**src/rtl/decodificador_botao_pkg.sv**
```systemverilog
// Shared types for the button gesture decoder: FSM state encoding and event codes.
package decodificador_botao_pkg;

  typedef enum logic [2:0] {
    ST_IDLE           = 3'd0,
    ST_PRESSED        = 3'd1,
    ST_WAIT_SECOND    = 3'd2,
    ST_SECOND_PRESSED = 3'd3,
    ST_LONG_HELD      = 3'd4
  } state_t;

  typedef logic [1:0] ev_code_t;

  localparam ev_code_t EV_NONE   = 2'd0;
  localparam ev_code_t EV_CLICK  = 2'd1;
  localparam ev_code_t EV_DOUBLE = 2'd2;
  localparam ev_code_t EV_LONG   = 2'd3;

endpackage

```
**src/rtl/decodificador_botao_slot.sv**
```systemverilog
// One-entry valid/ack event register with a sticky flag for events dropped while full.
module decodificador_botao_slot
  import decodificador_botao_pkg::*;
(
  input  logic     clk,
  input  logic     rst_n,
  input  logic     load,
  input  ev_code_t code,
  input  logic     ev_ack,
  output logic     ev_valid,
  output ev_code_t ev_code,
  output logic     ev_lost
);

  logic can_accept;

  // An ack in the same cycle frees the slot, so a new event can replace the old one back-to-back.
  assign can_accept = !ev_valid || ev_ack;

  always_ff @(posedge clk or negedge rst_n) begin
    if (!rst_n) begin
      ev_valid <= 1'b0;
      ev_code  <= EV_NONE;
      ev_lost  <= 1'b0;
    end else if (load && can_accept) begin
      ev_valid <= 1'b1;
      ev_code  <= code;
    end else if (load) begin
      ev_lost  <= 1'b1;
    end else if (ev_valid && ev_ack) begin
      ev_valid <= 1'b0;
      ev_code  <= EV_NONE;
    end
  end

endmodule

```
**src/rtl/decodificador_botao.sv**
```systemverilog
// Classifies debounced button activity into CLICK / DOUBLE / LONG events.
// Double-click detection is built only when DECODIFICADOR_BOTAO_DOUBLE_EN is defined.
module decodificador_botao
  import decodificador_botao_pkg::*;
#(
  parameter int LONG_CYCLES   = 1000,
  parameter int DOUBLE_CYCLES = 300,
  parameter int CNT_W         = 16
) (
  input  logic       clk,
  input  logic       rst_n,
  input  logic       press_pulse,
  input  logic       held,
  output logic       ev_valid,
  output logic [1:0] ev_code,
  input  logic       ev_ack,
  output logic       ev_lost
);

  if (LONG_CYCLES < 2 || LONG_CYCLES > (2 ** CNT_W) - 1) begin : g_bad_long
    $error("decodificador_botao: LONG_CYCLES out of range");
  end
  if (DOUBLE_CYCLES < 2 || DOUBLE_CYCLES > (2 ** CNT_W) - 1) begin : g_bad_double
    $error("decodificador_botao: DOUBLE_CYCLES out of range");
  end

  localparam logic [CNT_W-1:0] LONG_LAST = CNT_W'(LONG_CYCLES - 1);
`ifdef DECODIFICADOR_BOTAO_DOUBLE_EN
  localparam logic [CNT_W-1:0] DOUBLE_LAST = CNT_W'(DOUBLE_CYCLES - 1);
`endif

  state_t           state, state_n;
  logic [CNT_W-1:0] cnt, cnt_n, cnt_inc;
  logic             emit;
  ev_code_t         emit_code;

  // Interval counter saturates so an over-long hold can never wrap into a false match.
  assign cnt_inc = (&cnt) ? cnt : cnt + CNT_W'(1);

  always_ff @(posedge clk or negedge rst_n) begin
    if (!rst_n) begin
      state <= ST_IDLE;
      cnt   <= '0;
    end else begin
      state <= state_n;
      cnt   <= cnt_n;
    end
  end

  always_comb begin
    state_n   = state;
    cnt_n     = cnt;
    emit      = 1'b0;
    emit_code = EV_NONE;
    unique case (state)
      ST_IDLE: begin
        if (press_pulse) begin
          state_n = ST_PRESSED;
          cnt_n   = '0;
        end
      end
      ST_PRESSED: begin
        if (held) begin
          cnt_n = cnt_inc;
          if (cnt == LONG_LAST) begin
            emit      = 1'b1;
            emit_code = EV_LONG;
            state_n   = ST_LONG_HELD;
          end
        end else begin
`ifdef DECODIFICADOR_BOTAO_DOUBLE_EN
          state_n = ST_WAIT_SECOND;
          cnt_n   = '0;
`else
          emit      = 1'b1;
          emit_code = EV_CLICK;
          state_n   = ST_IDLE;
          cnt_n     = '0;
`endif
        end
      end
`ifdef DECODIFICADOR_BOTAO_DOUBLE_EN
      // A press on the timeout cycle still counts as the second click.
      ST_WAIT_SECOND: begin
        if (press_pulse) begin
          state_n = ST_SECOND_PRESSED;
          cnt_n   = '0;
        end else begin
          cnt_n = cnt_inc;
          if (cnt == DOUBLE_LAST) begin
            emit      = 1'b1;
            emit_code = EV_CLICK;
            state_n   = ST_IDLE;
            cnt_n     = '0;
          end
        end
      end
      ST_SECOND_PRESSED: begin
        if (!held) begin
          emit      = 1'b1;
          emit_code = EV_DOUBLE;
          state_n   = ST_IDLE;
        end
      end
`endif
      ST_LONG_HELD: begin
        if (!held) begin
          state_n = ST_IDLE;
        end
      end
      default: begin
        state_n = ST_IDLE;
        cnt_n   = '0;
      end
    endcase
  end

  decodificador_botao_slot u_slot (
    .clk      (clk),
    .rst_n    (rst_n),
    .load     (emit),
    .code     (emit_code),
    .ev_ack   (ev_ack),
    .ev_valid (ev_valid),
    .ev_code  (ev_code),
    .ev_lost  (ev_lost)
  );

endmodule

```
**config.mk**
```make
export PLATFORM = asap7
export DESIGN_NAME = decodificador_botao
export DESIGN_NICKNAME = d
export VERILOG_FILES = /design/src/rtl/decodificador_botao_pkg.sv /design/src/rtl/decodificador_botao_slot.sv /design/src/rtl/decodificador_botao.sv
export SDC_FILE = /design/constraint.sdc
export NUM_CORES = 1
export LEC_CHECK = 0
export ABC_AREA = 1
export BUFFER_PORTS_ARGS = -buffer_cell BUFx2_ASAP7_75t_R
export CAP_MARGIN = 30
export CORE_ASPECT_RATIO = 2
export CORE_MARGIN = 2
export CORE_UTILIZATION = 56
export CORNER = TC
export CTS_BUF_LIST = BUFx8_ASAP7_75t_R
export DETAILED_ROUTE_END_ITERATION = 7
export HOLD_SLACK_MARGIN = 10.0
export PLACE_DENSITY_LB_ADDON = 0.12
export SKIP_CTS_REPAIR_TIMING = 1
export SYNTH_ARGS = -nofsm -noshare
export SYNTH_HDL_FRONTEND = slang
export SYNTH_SLANG_ARGS = --single-unit
```
**constraint.sdc**
```tcl
# times in ps, capacitances in fF
create_clock -name clk -period 270 [get_ports clk]
set_input_delay 54 -clock clk [delete_from_list [all_inputs] [get_ports clk]]
set_output_delay 54 -clock clk [all_outputs]
set_load 0.5 [all_outputs]
```
# --- Word level (Yosys, flattened, before mapping) ---
# Cells that the tools add are included.
op_classes:
  muxes: 21
  div: 0
  magnitude_cmp: 0
  shift: 0
  n_addsub: 1
  multipliers: 0
  eq_ne: 8
  bitwise_logic: 2
  n_reduce_logical: 11
op_table:
  columns: ["op", "n"]
  rows:
  - ["two-way mux 16 bit", 3]
  - ["case mux 16 bit (3 select lines)", 1]
  - ["adder 16 x 1 -> 16 bit, second input constant", 1]
  - ["== test 16 x 10 -> 1 bit, second input constant", 1]
  - ["AND reduction 16 bit", 1]
  - ["two-way mux 2 bit", 6]
  - ["two-way mux 3 bit", 4]
  - ["case mux 3 bit (3 select lines)", 1]
  - ["two-way mux 1 bit", 6]
  - ["!= test 2 bit, second input constant", 3]
  - ["!= test 3 bit, second input constant", 2]
  - ["AND reduction 3 bit", 2]
  - ["AND reduction 2 bit", 2]
  - ["== test 3 x 1 -> 1 bit, second input constant", 1]
  - ["== test 3 bit, second input constant", 1]
  - ["logical NOT 3 bit", 1]
  - ["logical AND 1 bit", 2]
  - ["NOT 1 bit", 2]
  - ["nonzero test 2 bit", 1]
  - ["logical NOT 1 bit", 1]
  - ["logical OR 1 bit", 1]
word_totals:
  in_bits: 5
  rom_bits: 0
  mem_bits_rw: 0
  latch_bits: 0
  output_inout_bits: 4
  elab_cells: 48
  regBits: 23
  memories: 0

# --- Depth between registers and ports, before layout ---
# Gate-level depths: netlist (run 1).
logic_depth:
  depth_word: 7
  ltp_mapped: 9
  mapped_depth_nobuf: 8

# --- Modules after synthesis ---
# A second synthesis (run 1) with hierarchy kept.
unflattened:
  cells_unflattened: 158
  hier_area_um2: 21.608
by_module_without_submodules:
  columns: ["mod", "seq_area_each_um2", "instances", "area_each_um2", "cells_per_inst"]
  rows:
  - ["decodificador_botao", 6.823, 1, 18.546, 136]
  - ["decodificador_botao_slot", 1.516, 1, 3.062, 22]

# --- Least setup slack after synthesis (run 1) ---
# Ideal clock, no wire load.
synth_path:
  kind: "reg2reg"
  from: "register cnt[0]"
  to: "register cnt[11]"
  setup_time_ps: 27.8
  path_buffers: 1
  slack_ps: 3.3
  stages_incl_launch_ff: 9
  t_arrival_ps: 239.0
  t_required_ps: 242.2
  period_less_slack_ps: 266.7
  path_cell_list: "DFFASRHQNx1 > NOR2x2 > NAND3x2 > INVx4 > NAND2x2 > OAI21x1 > INVx3 > BUFx12f > OAI22x1"
synth_via:
  elab_chain_len: 4
  elab_cells_between_ends: 7
  classes_between: "1 x add/sub; 1 x eq/ne; 3 x mux; 2 x reduce/logical"
synth_rtl:
  columns: ["element", "line", "rtl"]
  rows:
  - ["start: declaration", "decodificador_botao.sv:33", "logic [CNT_W-1:0] cnt, cnt_n, cnt_inc;"]
  - ["start signal: assignment", "decodificador_botao.sv:46", "cnt <= cnt_n;"]
  - ["adder 16 x 1 -> 16 bit", "decodificador_botao.sv:38", "assign cnt_inc = (&cnt) ? cnt : cnt + CNT_W'(1);"]
  - ["two-way mux 16 bit", "decodificador_botao.sv:38", null]
  - ["two-way mux 16 bit", "decodificador_botao.sv:63", "if (held) begin"]
  - ["case mux 16 bit (3 select lines)", "decodificador_botao.sv:55", "unique case (state)"]
# Parallel ways exist; a longest one is shown, timed or not. The select of a mux whose other input is x is not followed.
# A chain may end at the register's enable or synchronous reset.

# --- Worst setup path after layout (run 1) ---
layout_path:
  from: "register cnt[1]"
  to: "register cnt[5]"
# Same word-level chain as after synthesis.

==> results of run 1 <==
==> metrics by stage <==
stage                     utilization [%]  hold WS [ps]
after floorplan                         -          32.8
final                                70.7          20.4
after global placement               69.1          55.6
after CTS                            70.7          21.4
after detailed placement             69.1          57.0
after global routing                 70.7          22.4
==> worst max-delay path by stage <==
| stage | start | to | slack [ps] |
|---|---|---|---|
| 2_1_floorplan | cnt[0]$_DFFE_PN0P_ | cnt[11]$_DFFE_PN0P_ | 3 |
| 3_3_place_gp | cnt[1]$_DFFE_PN0P_ | cnt[9]$_DFFE_PN0P_ | 22 |
| 3_5_place_dp | cnt[1]$_DFFE_PN0P_ | cnt[13]$_DFFE_PN0P_ | 16 |
| 4_1_cts | cnt[2]$_DFFE_PN0P_ | cnt[13]$_DFFE_PN0P_ | 17 |
| 5_1_grt | cnt[2]$_DFFE_PN0P_ | cnt[9]$_DFFE_PN0P_ | 8 |
| 6_report | cnt[1]$_DFFE_PN0P_ | cnt[5]$_DFFE_PN0P_ | 17 |
==> power by group <==
group	leakage [nW]	switching, mW	internal, mW
logic	14.8	0.0345	0.0187
registers	3.10	0.00562	0.0623
clock network	0.767	0.0299	0.0388
total	18.7	0.0700	0.120
==> worst max-delay path, cell delays in order (launching register included) <==
cell,delay [ps]
DFFASRHQNx1,78
NOR2x2,32
NAND3x2,23
INVx4,14
NAND2x2,14
OAI21x1,21
BUFx3,29
AO22x1,24
==> logic make-up (layout without fill, tap and decap cells) <==
logic type      count (synthesis)  in the layout
simple gates                   62             62
compound gates                 33             33
buf+inv                        33             51
flops                          21             21
xor+xnor                        9              9
other cells                     1             21
==> synth_stat cells, types with 2 or more instances <==
library cell  count
INVx1            23
NAND2x1          23
XNOR2x2           3
AO21x1            8
NOR2x2            2
AND2x2            4
XOR2x2            6
OR3x1             2
NOR2x1           19
AND3x1            5
AOI21x1           3
BUFx3             2
DFFASRHQNx1      21
OAI21x1          13
AND4x1            2
BUFx2             2
OAI22x1           7
==> cell type report <==
type                    count  area, um^2  share of cell area (%)
clock buffers               3       0.525                    2.05
clock inverters             1      0.0583                   0.228
inverters                  26        1.22                    4.79
multi-input cells         104        11.4                    44.4
flip-flops and latches     21        7.96                    31.1
well taps                  62        1.81                    7.07
tie cells                  21       0.919                    3.59
repair buffers             21        1.72                    6.73
==> state kept, by name (all words and copies together), names as in the netlist <==
name and flops:
u_slot.ev_code 2, state 2, u_slot.ev_lost 1, cnt 16
==> layer usage <==
| metal | GRT usage [%] | share of wire, % |
|---|---|---|
| M7 | 0 | 0 |
| M3 | 10.9 | 61 |
| M2 | 7.81 | 32 |
| M4 | 0.935 | 5.3 |
| M5 | 1.12 | 1.1 |
| M6 | 0 | 0 |
==> flow_summary.json, run 1 <==
{
  "grt_max_degree": 22,
  "port-buffer-count": 8,
  "grt.overflow.total": 0,
  "synth_cell_type_count": 31,
  "cts_made_buffers": 3,
  "power.total_mw": 0.190,
  "area_growth_pct": 19.3,
  "cap_violations": 0,
  "min_period_ps": 253,
  "fmax_ghz": 3.96,
  "tritoncts": "done",
  "ant_nets": 0,
  "postSynth.asyncResetShare_pct": 100,
  "ys_warn_count": 1,
  "diodes": 0,
  "ys_seq_area_share_pct": 37.1,
  "clk_pin_slew_ps": 16,
  "vias": 1368,
  "worst_setup_path_end_kind": "flop",
  "worst_pin_slew_ps": 93.7,
  "fp.dieW_um": 8.37,
  "ys_ff_latch": 21,
  "stdcell_count": 259,
  "dpl_cell_area_um2": 25.0,
  "outcome": "completed",
  "critPathKind": "flop to flop",
  "yosysTopAreaCellShare_pct": 37.1,
  "final_cell_mix": "INVx1 (23), NAND2x1 (23), DFFASRHQNx1 (21), TIEHIx1 (21), NOR2x1 (19)",
  "fill_cells": 201,
  "reg2regPathDepth": 7,
  "synthCells": 159,
  "coreArea_um2": 36.2,
  "fin_nets": 203,
  "setup_ws_ps": 17.3,
  "p_leak_nw": 18.7,
  "m4_length_um": 19,
  "skew_ps": 2.06,
  "min_period_over_period_pct": 93.6,
  "hold_class": "input port to asynchronous set/reset pin",
  "rsz0062_at_grt": "false",
  "r2r_slack_ps": 17,
  "cts-htree-levels": 1,
  "drc": 0,
  "first_pass_iters": 3,
  "worstPathMaxFanout": 6,
  "peakVddDrop_mv": 3.71,
  "wl_per_cell_um": 1.39,
  "synthTopCellsByArea": "DFFASRHQNx1 (37%), NAND2x1 (9.4%), NOR2x1 (7.8%), OAI21x1 (7.1%), OAI22x1 (4.8%)",
  "die_area_um2": 107,
  "avgViaCountPerCell": 5.28,
  "ios": 9,
  "synth_adder_area_share_pct": 0,
  "grt_pass1_wl_um": 619,
  "synthXorXnorAreaFrac_pct": 6.73,
  "relSlewSlack_pct": 70.7,
  "dieHeight_um": 12.7,
  "drtIter0Drc": 14,
  "grtUsageTotal_pct": 4.39,
  "wl_m3_um": 220,
  "insertion_delay_ps": 45,
  "synth_comb_area_leader": "simple AND/OR/NAND/NOR gates",
  "grt_pass1_vias": 1421,
  "r2r-end": "cnt[5]$_DFFE_PN0P_",
  "crit_arrival_ps": 281,
  "initial_core_util_pct": 59.3,
  "cts.path.max_buffers": 2,
  "row_count": 31,
  "drv_slew": 0,
  "wl_m2_um": 114,
  "drt-total-wl_um": 359,
  "hold_violations": 0,
  "synth_compound_area_share_pct": 17.8,
  "synth_simple_gate_area_share_pct": 28.4,
  "setup_viol_count_final": 0,
  "syn_avg_cell_area_um2": 0.135,
  "final_cell_area_um2": 25.6,
  "dp.cells": 255,
  "drive_gt1_share_pct": 23.9,
  "synth.largest_area_cell": "DFFASRHQNx1",
  "clock-sinks": 21,
  "power_density_nw_per_um2": 7430,
  "dp.final_hpwl_um": 306,
  "r2r-start": "cnt[1]$_DFFE_PN0P_",
  "gp_congestion": 0.519,
  "required_ps": 299,
  "synth_flop_cell": "DFFASRHQNx1",
  "synth_area_um2": 21.4,
  "pre_cts_ws_ps": 15.7,
  "startpoint_type": "flop",
  "setup_tns_ps": 0,
  "root_buffer": "BUFx8"
}
Power figures use the tool's default switching activity.
==> inputs of run 2 (changes only) <==
--- a/config.mk
+++ b/config.mk
@@ -10,9 +10,8 @@
 export CAP_MARGIN = 30
 export CORE_ASPECT_RATIO = 2
 export CORE_MARGIN = 2
-export CORE_UTILIZATION = 56
+export CORE_UTILIZATION = 54
 export CORNER = TC
-export CTS_BUF_LIST = BUFx8_ASAP7_75t_R
 export DETAILED_ROUTE_END_ITERATION = 7
 export HOLD_SLACK_MARGIN = 10.0
 export PLACE_DENSITY_LB_ADDON = 0.12
==> flow_summary.json, run 2 (synthesis results as in run 1) <==
{
  "r2r_slack_ps": 11,
  "reg2regPathDepth": 8,
  "port-buffer-count": 8,
  "final_cell_mix": "INVx1 (23), NAND2x1 (23), DFFASRHQNx1 (21), TIEHIx1 (21), NOR2x1 (19)",
  "fmax_ghz": 3.87,
  "grtUsageTotal_pct": 4.44,
  "row_count": 32,
  "grt_max_degree": 22,
  "p_clk_share_pct": 31.7,
  "largest-register": "cnt",
  "fin_nets": 203,
  "die_area_um2": 109,
  "worst_pin_slew_ps": 93.3,
  "grt.overflow.total": 0,
  "clk_pin_slew_ps": 37,
  "min_period_ps": 259,
  "r2r-start": "cnt[1]$_DFFE_PN0P_",
  "ios": 9,
  "hold_violations": 0,
  "top_layer_used": "M5",
  "cts.path.max_buffers": 2,
  "top_regs": "cnt: 16 flops, state: 2 flops, u_slot.ev_code: 2 flops",
  "diodes": 0,
  "root_buffer": "BUFx2",
  "fill_cells": 209,
  "vias": 1379,
  "power_density_nw_per_um2": 6900,
  "largest_register_ffs": 16,
  "grt_pass1_wl_um": 625,
  "grt_pass1_vias": 1398,
  "p_leak_nw": 18.8,
  "first_pass_iters": 2,
  "clock-sinks": 21,
  "rsz0062_at_grt": "false",
  "skew_ps": 4.19,
  "p_comb_share_pct": 30.3,
  "dp.final_hpwl_um": 312,
  "wl_m2_um": 110,
  "outcome": "completed",
  "gp_congestion": 0.525,
  "insertion_delay_ps": 48,
  "drv_slew": 0,
  "min_period_over_period_pct": 95.8,
  "startpoint_type": "flop",
  "m4_length_um": 21,
  "peakVddDrop_mv": 3.20,
  "cts-htree-levels": 1,
  "fp.dieW_um": 8.45,
  "ant_nets": 0,
  "power.total_mw": 0.177,
  "tritoncts": "done",
  "regArea_um2": 7.96,
  "dieHeight_um": 12.9,
  "setup_viol_count_final": 0,
  "worst_setup_path_end_kind": "flop",
  "power_switching_mw": 0.0688,
  "drc": 0,
  "crit_arrival_ps": 288,
  "multi_input_area_um2": 11.4,
  "wl_m3_um": 227,
  "cts_made_buffers": 3,
  "worstPathMaxFanout": 6,
  "required_ps": 299,
  "relSlewSlack_pct": 70.9,
  "r2r-end": "cnt[14]$_DFFE_PN0P_",
  "coreArea_um2": 37.8,
  "pwr-share-seq_pct": 38.0,
  "drive_gt1_share_pct": 23.9,
  "p_sw_share_pct": 38.9,
  "area_growth_pct": 19.4,
  "wl_per_cell_um": 1.40,
  "drtIter0Drc": 17,
  "drt-total-wl_um": 365,
  "critPathKind": "flop to flop",
  "initial_core_util_pct": 56.7,
  "power.internal_mw": 0.108,
  "avgViaCountPerCell": 5.28,
  "hold_class": "input port to asynchronous set/reset pin",
  "setup_tns_ps": 0,
  "stdcell_count": 261,
  "cap_violations": 0,
  "dp.cells": 257
}
[run 2: cell count changes in the layout (fill, tap and decap cells not counted)]
| cell | change |
|---|---|
| BUFx8 | -3 |
| BUFx3 | -2 |
| BUFx6f | +2 |
| BUFx10 | +1 |
| INVx2 | -1 |
| BUFx2 | +3 |
[run 2: layer usage]
metal  track usage, %  vias up
M5               1.23        0
M6                  0        0
M3               11.1       60
M7                  0        -
M1                  -      552
M2               7.81      760
M4              0.887        7
[run 2: how the worst max path moves through the flow]
stage / from / end / slack, ps
finish: cnt[1]$_DFFE_PN0P_ / cnt[14]$_DFFE_PN0P_ / 11
global route: cnt[1]$_DFFE_PN0P_ / cnt[15]$_DFFE_PN0P_ / 0.8
CTS: cnt[1]$_DFFE_PN0P_ / cnt[14]$_DFFE_PN0P_ / 12
detailed placement: cnt[1]$_DFFE_PN0P_ / cnt[15]$_DFFE_PN0P_ / 16
global placement: cnt[1]$_DFFE_PN0P_ / cnt[9]$_DFFE_PN0P_ / 22
floorplan: cnt[0]$_DFFE_PN0P_ / cnt[11]$_DFFE_PN0P_ / 3
[run 2: stage by stage]
stage	instance area [um^2]	utilization [%]	setup WS, ps	hold WS [ps]
after floorplan	22.3	-	3.28	32.8
after CTS	25.6	67.7	11.6	11.8
after global routing	25.6	67.7	0.836	10.9
after global placement	25.2	66.6	21.9	55.5
final	25.6	67.7	11.4	11.3
after detailed placement	25.2	66.6	16.3	56.5
[run 2: cell type report]
type	instances	area share, %
Sequential cell	21	31.1
Clock buffer	4	1.65
Tie cell	21	3.59
Inverter	26	4.79
Tap cell	64	7.29
Multi-Input combinational cell	104	44.4
Timing Repair Buffer	21	7.18
[run 2: power groups by stage]
stage | clock network, mW | logic, mW | registers (mW)
2_1_floorplan | 0 | 0.0438 | 0.0699
3_3_place_gp | 0 | 0.0526 | 0.0691
3_5_place_dp | 0 | 0.0538 | 0.0694
4_1_cts | 0.0566 | 0.0540 | 0.0671
5_1_grt | 0.0592 | 0.0563 | 0.0675
6_report | 0.0560 | 0.0535 | 0.0671
[run 2: worst max-delay path, stage by stage (launching register included)]
cell         delay (ps)
DFFASRHQNx1          84
NOR2x2               32
NAND3x2              23
INVx4                14
NAND2x2              14
OAI21x1              21
BUFx3                28
NAND2x1              13
OAI21x1               9
